## src/rtl/video_tx_timing_gen.sv

```systemverilog
// video_tx_timing_gen: HDMI TX sync/DE/FID timing with pixel request and
// return-data alignment through a configurable-depth delay line.
module video_tx_timing_gen #(
   parameter int PIPELINE_DEPTH = 2
) (
   input  logic        PCLK_i,
   input  logic        reset_n,
   input  logic [31:0] hv_out_config,
   input  logic [31:0] hv_out_config2,
   input  logic [31:0] hv_out_config3,
   input  logic        vsync_lock_i,
   input  logic [7:0]  R_i,
   input  logic [7:0]  G_i,
   input  logic [7:0]  B_i,
   output logic [7:0]  R_o,
   output logic [7:0]  G_o,
   output logic [7:0]  B_o,
   output logic        HSYNC_o,
   output logic        VSYNC_o,
   output logic        DE_o,
   output logic        FID_o,
   output logic        de_req_o,
   output logic [10:0] xpos_o,
   output logic [10:0] ypos_o,
   output logic        sof_o
);
   localparam int LAST = PIPELINE_DEPTH - 1;
   logic [11:0] h_total, h_active, h_synclen, h_bp, v_total, v_active, v_synclen, v_bp, v_sof;
   logic [11:0] h_cnt, v_cnt, v_len, h_half, h_start, v_start;
   logic [12:0] h_end, v_end;
   logic        interlaced, fid, fid_out, even, h_deg, v_deg, h_wrap, v_wrap;
   logic        vs_even_low, hs, vs, de, sof;
   logic [3:0]  dly [PIPELINE_DEPTH];
   logic        unused_cfg;
   assign h_total    = hv_out_config[11:0];
   assign h_active   = hv_out_config[23:12];
   assign h_synclen  = {4'd0, hv_out_config[31:24]};
   assign h_bp       = {3'd0, hv_out_config2[8:0]};
   assign v_total    = {1'b0, hv_out_config2[19:9]};
   assign v_active   = {1'b0, hv_out_config2[30:20]};
   assign interlaced = hv_out_config2[31];
   assign v_synclen  = {8'd0, hv_out_config3[3:0]};
   assign v_bp       = {3'd0, hv_out_config3[12:4]};
   assign v_sof      = {1'b0, hv_out_config3[23:13]};
   assign unused_cfg = ^hv_out_config3[31:24];
   always_comb begin
      h_deg       = h_total < 12'd2;
      v_deg       = v_total < 12'd2;
      h_wrap      = h_deg || h_cnt >= h_total - 12'd1;
      v_len       = !interlaced ? v_total : fid ? (v_total + 12'd1) >> 1 : v_total >> 1;
      v_wrap      = v_deg || v_cnt >= v_len - 12'd1;
      h_half      = h_total >> 1;
      h_start     = h_synclen + h_bp;
      v_start     = v_synclen + v_bp;
      h_end       = {1'b0, h_start} + {1'b0, h_active};
      v_end       = {1'b0, v_start} + {1'b0, v_active};
      even        = interlaced && !fid;
      // even-field vsync spans half-line to half-line so the sink can tell field order
      vs_even_low = (v_cnt < v_synclen && (v_cnt != 12'd0 || h_cnt >= h_half)) ||
                    (v_cnt == v_synclen && v_synclen != 12'd0 && h_cnt < h_half);
      hs          = h_cnt >= h_synclen;
      vs          = even ? !vs_even_low : v_cnt >= v_synclen;
      de          = !h_deg && !v_deg && h_cnt >= h_start && {1'b0, h_cnt} < h_end &&
                    v_cnt >= v_start && {1'b0, v_cnt} < v_end;
      fid_out     = !interlaced || fid;
      sof         = !h_deg && h_cnt == 12'd0 && v_cnt == v_sof && fid_out;
   end
   assign de_req_o = de;
   assign xpos_o   = de ? h_cnt[10:0] - h_start[10:0] : 11'd0;
   assign ypos_o   = de ? v_cnt[10:0] - v_start[10:0] : 11'd0;
   always_ff @(posedge PCLK_i or negedge reset_n) begin
      if (!reset_n) begin
         h_cnt <= '0;
         v_cnt <= '0;
         fid   <= 1'b1;
      end else if (vsync_lock_i) begin
         h_cnt <= '0;
         v_cnt <= '0;
         fid   <= 1'b1;
      end else if (h_wrap) begin
         h_cnt <= '0;
         if (!h_deg && v_wrap) begin
            v_cnt <= '0;
            fid   <= interlaced && !v_deg ? !fid : 1'b1;
         end else if (!h_deg) begin
            v_cnt <= v_cnt + 12'd1;
         end
      end else begin
         h_cnt <= h_cnt + 12'd1;
      end
   end
   // delay line entries are {hs, vs, de, fid}; idle = syncs high, DE low, odd field
   always_ff @(posedge PCLK_i or negedge reset_n) begin
      if (!reset_n) begin
         for (int i = 0; i < PIPELINE_DEPTH; i++) dly[i] <= 4'b1101;
         {HSYNC_o, VSYNC_o, DE_o, FID_o} <= 4'b1101;
         R_o   <= '0;
         G_o   <= '0;
         B_o   <= '0;
         sof_o <= 1'b0;
      end else begin
         dly[0] <= {hs, vs, de, fid_out};
         for (int i = 1; i < PIPELINE_DEPTH; i++) dly[i] <= dly[i-1];
         {HSYNC_o, VSYNC_o, DE_o, FID_o} <= dly[LAST];
         R_o   <= dly[LAST][1] ? R_i : 8'd0;
         G_o   <= dly[LAST][1] ? G_i : 8'd0;
         B_o   <= dly[LAST][1] ? B_i : 8'd0;
         sof_o <= sof;
      end
   end
endmodule

```

## config.mk

```make
export PLATFORM = asap7
export DESIGN_NAME = video_tx_timing_gen
export DESIGN_NICKNAME = d
export VERILOG_FILES = /design/src/rtl/video_tx_timing_gen.sv
export SDC_FILE = /design/constraint.sdc
export NUM_CORES = 1
export LEC_CHECK = 0
export ABC_AREA = 1
export BUFFER_PORTS_ARGS = -buffer_cell BUFx2_ASAP7_75t_R
export CAP_MARGIN = 20
export CORE_MARGIN = 2
export CORE_UTILIZATION = 30
export CORNER = TC
export DETAILED_ROUTE_END_ITERATION = 6
export SKIP_LAST_GASP = 1
export SLEW_MARGIN = 20
export SYNTH_ARGS = -nofsm -noshare
export SYNTH_HDL_FRONTEND = slang
export SYNTH_SLANG_ARGS = --single-unit
```

## constraint.sdc

```tcl
# times in ps, capacitances in fF
create_clock -name PCLK_i -period 930 [get_ports PCLK_i]
set_clock_uncertainty 15 [all_clocks]
set_input_delay 93 -clock PCLK_i [delete_from_list [all_inputs] [get_ports PCLK_i]]
set_output_delay 93 -clock PCLK_i [all_outputs]
set_load 0.5 [all_outputs]
```

==> results of run 1 <==
[state kept, by name, summed over array words and instances (netlist names)]
| signal | flops |
|---|---|
| HSYNC_o | 1 |
| h_cnt | 12 |
| sof_o | 1 |
| VSYNC_o | 1 |
| DE_o | 1 |
| B_o | 8 |
| fid | 1 |
| FID_o | 1 |
| v_cnt | 12 |
| R_o | 8 |
| G_o | 8 |
| dly | 8 |
[path summary, 6_finish.rpt]
kind / start / to / slack [ps] / cells past startpoint
worst max register to register: fid / fid / 366 / 14
worst max-delay path: hv_out_config3[0] / xpos_o[2] / 53 / 23
worst min register to register: dly[0] / FID_o / 28 / 1
min in group PCLK_i: dly[0] / FID_o / 28 / 1
max in group asynchronous: reset_n / fid / 773 / 4
worst min-delay path: reset_n / VSYNC_o / 14 / 2
[layer usage]
layer	track usage (%)	part of all wire, %	wire, um
M2	13.9	42	1200
M3	10.6	43	1250
M4	2.63	10	299
M5	1.63	4.6	134
M6	0	0	0
M7	0	0	0
[per-stage QoR]
step           std cells  hold slack [ps]  power [mW]  setup slack [ps]
2_1_floorplan       1121             31.6       0.188               143
3_3_place_gp        1408             32.2       0.212              54.5
6_report            1426             14.1       0.269              52.9
4_1_cts             1424             25.7       0.271              50.3
3_5_place_dp        1408             32.2       0.213              51.9
5_1_grt             1426             8.82       0.282              12.7
[kinds of logic (layout without fill, tap and decap cells)]
family                     Yosys count  in the layout  synth area share (%)
and+or+nand+nor                    412            412                  35.9
adders and majority gates           26             26                  3.71
buffers and inverters              245            400                  10.1
other                                1             62                0.0349
AOI/OAI and AO/OA                  225            225                  20.1
DFF                                 62             62                  18.7
xor gates and xnor gates            89             89                  11.4
[layout make-up]
cell class / instances / area [sq um]
clock buffer: 9 / 0.919
clock inverter: 7 / 0.904
fill: 2071 / 268
inverter: 211 / 9.33
multi-input combinational: 752 / 89.2
sequential: 62 / 23.5
tap: 150 / 4.37
tie: 62 / 2.71
timing repair buffer: 173 / 13.3
[worst max-delay path, stage by stage]
cell and delay (ps):
BUFx2 20, AND2x2 24, FAx1 44, INVx4 19, FAx1 107, FAx1 50, INVx1 28, MAJx2 36
OAI21x1 17, INVx1 15, FAx1 80, NOR2x1 23, AOI21x1 13, NAND2x1 19, NAND3x1 13, NAND2x1 16
AOI21x1 12, NOR2x1 14, OAI21x1 15, NAND2x2 16, BUFx6f 31, NOR3x1 21, BUFx2 26
[placed cells by master (no fill, tap or decap), types with 3 or more instances in the layout]
cell type    instances
AO21x1              41
OA21x2              24
AOI22x1              6
XOR2x1               4
OA22x2               3
MAJx2                9
NAND3x1             13
FAx1                17
AND2x2              68
AND2x4               4
BUFx2              166
OR4x1                5
DFFASRHQNx1         62
OR2x2                8
AND5x1               5
NAND2x1            117
INVx1              207
AND4x1               8
NAND3x2              4
XNOR2x2             18
AOI21x1             80
NOR2x1              80
OAI22x1              5
OAI21x1             57
NAND2x2              8
INVx5                3
OR3x1               12
TIEHIx1             62
OR5x1                3
NOR3x1              15
NOR2x2              13
NOR3x2              20
AND3x1              28
AO22x1               5
BUFx3                3
XOR2x2              67
BUFx4                9
[power by group through the flow]
stage / registers, mW / clock network (mW) / logic, mW
after floorplan: 0.0532 / 0 / 0.135
after global placement: 0.0559 / 0 / 0.156
after detailed placement: 0.0560 / 0 / 0.157
after CTS: 0.0544 / 0.0590 / 0.157
after global routing: 0.0546 / 0.0613 / 0.166
final: 0.0544 / 0.0574 / 0.157
==> impl_metrics.ini, run 1 <==
[timing]
final.min_clock_period_ps = 877
rsz0062_at_grt = false
hold_violations = 0
worstMarginPinSlew_ps = 156
setup_viol = 0
maxSlewHeadroom_pct = 51.3
max_freq_mhz = 1140
drv_slew = 0
period_share_pct = 94.3
finalSetupTns_ps = 0

[grt]
grtUsageTotal_pct = 5.85
grt_pass1_wl_um = 4470
grt_max_degree = 63
first_global_vias = 8421
overflow = 0

[pwr]
p_seq_share_pct = 20.2
clkPwrFrac_pct = 21.4
intPower_mw = 0.136
ir_worst_vdd_uv = 730
comb_power_share_pct = 58.4
p_sw_mw = 0.132
p_leak_nw = 109
powerDensity_mw_per_mm2 = 1860
sw_frac_of_total_pct = 49.3

[floorplan]
dieHeight_um = 24.4
start_util_pct = 30.4
num_rows = 75
die_w_um = 24.4
core_sq_um = 412
design.die.area_sq_um = 598
ios = 175

[cts]
clk_latency_ps = 66
cts_tree = done
cts_buffers = 9
ctsResizeCount = 0
cts_max_path_buffers = 2
clockRootBuffer = BUFx4
cts_sinks = 62
hold_buffers = 0
path_clk_slew_ps = 25
htreeDepth = 3
post-cts-setup-buffer-count = 0

[synth]
netlist_area_sq_um = 125
synth_cell_types = 44
synth_ff_type = DFFASRHQNx1
synth.most_common_cell = INVx1
synthArstFlopShare_pct = 100
yosys_warnings = 1
synth_seq_cells = 62
synth_top_area_share_pct = 18.7
seq_area_frac_synth_pct = 18.7
synth_area_leader_cell = DFFASRHQNx1
synth_area_per_cell_sq_um = 0.118
syn_inst = 1060
synthTopCellsByArea = DFFASRHQNx1, XOR2x2, NAND2x1, AOI21x1, INVx1
synth_common_cells = INVx1, NAND2x1, AOI21x1, NOR2x1, AND2x2

[place]
placed_area_sq_um = 142
dp_hpwl_um = 2520
io_buffers = 166
gp_congestion = 0.554

[critical_path]
required_ps = 822
critical_path_class = in2out
arrival_ps = 769
cp_max_fo = 11
end_kind = primary output
worst_setup_path_start_kind = input port

[cells_and_area]
layout-drive-gt1-share_pct = 34.6
num_antenna_cells = 0
final_nets = 1411
utilization_pct = 35.0
syn2layout_area_growth_pct = 15.0
fin_area_sq_um = 144

[route]
first_iter_violations = 176
drc = 0
viasPerCell = 6.27
routed_wl_um = 2880
routedWlPerCell_um = 2.02
drtPass1Iterations = 4
vias = 8941
ant_nets = 0

[min_path]
min_path_type = in2async

[status]
status = finished clean

[job]
maxCapViolations = 0
No activity file was read; power rests on OpenSTA's default activity.
==> run 2, diff against run 1 <==
BUFFER_PORTS_ARGS = unset   (was -buffer_cell BUFx2_ASAP7_75t_R)
DONT_BUFFER_PORTS = 1   (was unset)
MAX_ROUTING_LAYER = M5   (was unset)
PLACE_DENSITY = 0.53   (was unset)
==> run 2 against run 1 <==
Net effect: clock power increased by 16%; combinational power shrank 9.6%; clock-buffer cell count rose by 4; non-clock buffer count is 164 lower; sequential share of layout area up 1.5 points; setup slack better by 10 ps; critical path depth shrank 2; register-to-register slack improved by 9 ps; core utilization shrank 2.9 points; wire length increased by 0.10%; worst hold slack got worse by 5.6 ps; largest cell class unchanged; largest power group unchanged; highest routed layer unchanged.
==> impl_metrics.ini, run 2 (synthesis results as in run 1) <==
[status]
status = finished clean

[grt]
grt_pass1_wl_um = 4420
grt_max_degree = 62
grtUsageTotal_pct = 7.64
overflow = 0
first_global_vias = 7742

[min_path]
min_path_type = in2async

[job]
maxCapViolations = 0

[critical_path]
end_kind = primary output
worst_setup_path_start_kind = input port
critical_path.cell_chain = AND2x2, FAx1, INVx4, FAx1, FAx1, INVx1, MAJx2, OAI21x1, INVx1, FAx1, NOR2x1, AOI21x1, NAND2x1, NAND3x1, NAND2x1, AOI21x1, NOR2x1, OAI21x1, NAND2x2, BUFx3, NOR3x1
cp_max_fo = 9
critical_path_class = in2out
crit_family = adder cells
arrival_ps = 759
cp_slowest_cell = FAx1
path_buf_inv = 4
required_ps = 822
critPathMaxStageDelay_ps = 110
cpMostUsedCell = FAx1

[cells_and_area]
seq_area_sq_um = 23.5
fillers = 2011
most-common-layout-cells = INVx1, NAND2x1, NOR2x1, AOI21x1, AND2x2
syn2layout_area_growth_pct = 5.32
final_nets = 1247
layout-drive-gt1-share_pct = 25.0
reg_top3 = h_cnt (12), v_cnt (12)
utilization_pct = 32.0
num_antenna_cells = 0
layout.cells.most_common = INVx1
multi_input_area_sq_um = 89.2

[place]
io_buffers = 0
dp_hpwl_um = 2530
gp_congestion = 0.585

[cts]
cts_max_path_buffers = 2
cts_sinks = 62
cts_tree = done
cts_buffers = 9
htreeDepth = 3
path_clk_slew_ps = 20
clk_latency_ps = 64
clockRootBuffer = BUFx4

[route]
routed_wl_um = 2890
drtPass1Iterations = 5
routedWlPerCell_um = 2.29
wl_m2_um = 1180
vias = 8277
ant_nets = 0
viasPerCell = 6.56
wl_m3_um = 1230
top_layer = M5
first_iter_violations = 121
wl_m4_um = 333
drc = 0

[timing]
drv_slew = 0
hold_violations = 0
setup_viol = 0
finalSetupTns_ps = 0
worstMarginPinSlew_ps = 155
final.min_clock_period_ps = 867
maxSlewHeadroom_pct = 51.5
holdWs_ps = 8.50
max_freq_mhz = 1150
period_share_pct = 93.2
rsz0062_at_grt = false

[pwr]
ir_worst_vdd_uv = 600
powerDensity_mw_per_mm2 = 1990
p_leak_nw = 94.6

[floorplan]
dieHeight_um = 24.4
design.die.area_sq_um = 598
start_util_pct = 30.4
core_sq_um = 412
num_rows = 75
die_w_um = 24.4
ios = 175
## run 2: cell types whose count changed in the layout (fill, tap and decap cells not counted), sizes merged
cell / change
CKINVDC: -1
INV: -3
BUF: -160
## run 2: stage by stage
| step | power, mW | instances | setup slack [ps] | instance area (sq um) |
|---|---|---|---|---|
| 2_1_floorplan | 0.188 | 1121 | 143 | 128 |
| 3_3_place_gp | 0.197 | 1244 | 64.3 | 130 |
| 3_5_place_dp | 0.197 | 1244 | 56.9 | 130 |
| 4_1_cts | 0.266 | 1262 | 55.4 | 132 |
| 5_1_grt | 0.276 | 1262 | 23.4 | 132 |
| 6_report | 0.263 | 1262 | 63.1 | 132 |
## run 2: path summary, 6_finish.rpt
| path | startpoint | endpoint | slack, ps | cells past startpoint |
|---|---|---|---|---|
| max | hv_out_config3[0] | xpos_o[2] | 63 | 21 |
| min | reset_n | dly[7] | 8 | 1 |
| max reg2reg | fid | v_cnt[3] | 376 | 13 |
| min reg2reg | dly[7] | dly[3] | 27 | 1 |
| max in group asynchronous | reset_n | dly[3] | 808 | 1 |
| min in group PCLK_i | hv_out_config2[31] | dly[4] | 13 | 1 |
## run 2: power by group
group	leakage [nW]	internal, mW	switching [mW]
Combinational	82.9	0.0576	0.0842
Sequential	9.08	0.0500	0.00453
Clock	2.54	0.0358	0.0308
Total	94.6	0.143	0.119
## run 2: cell type report
class	instances	share of cell area (%)
clock buffer	13	1.29
multi-input combinational	752	67.5
inverter	211	7.06
timing repair buffer	9	0.783
tie	62	2.05
clock inverter	3	0.199
tap	150	3.31
sequential	62	17.8
## run 2: timing repair
action                    4_1_cts  5_1_grt
setup buffers                   0        0
hold endpoints to repair       61        0
hold buffers                    2        0
## run 2: per-layer routing
layer	vias up	GRT usage [%]
M1	3305	-
M7	-	-
M2	4521	13.4
M5	0	1.72
M6	0	-
M3	350	10.6
M4	101	3.14
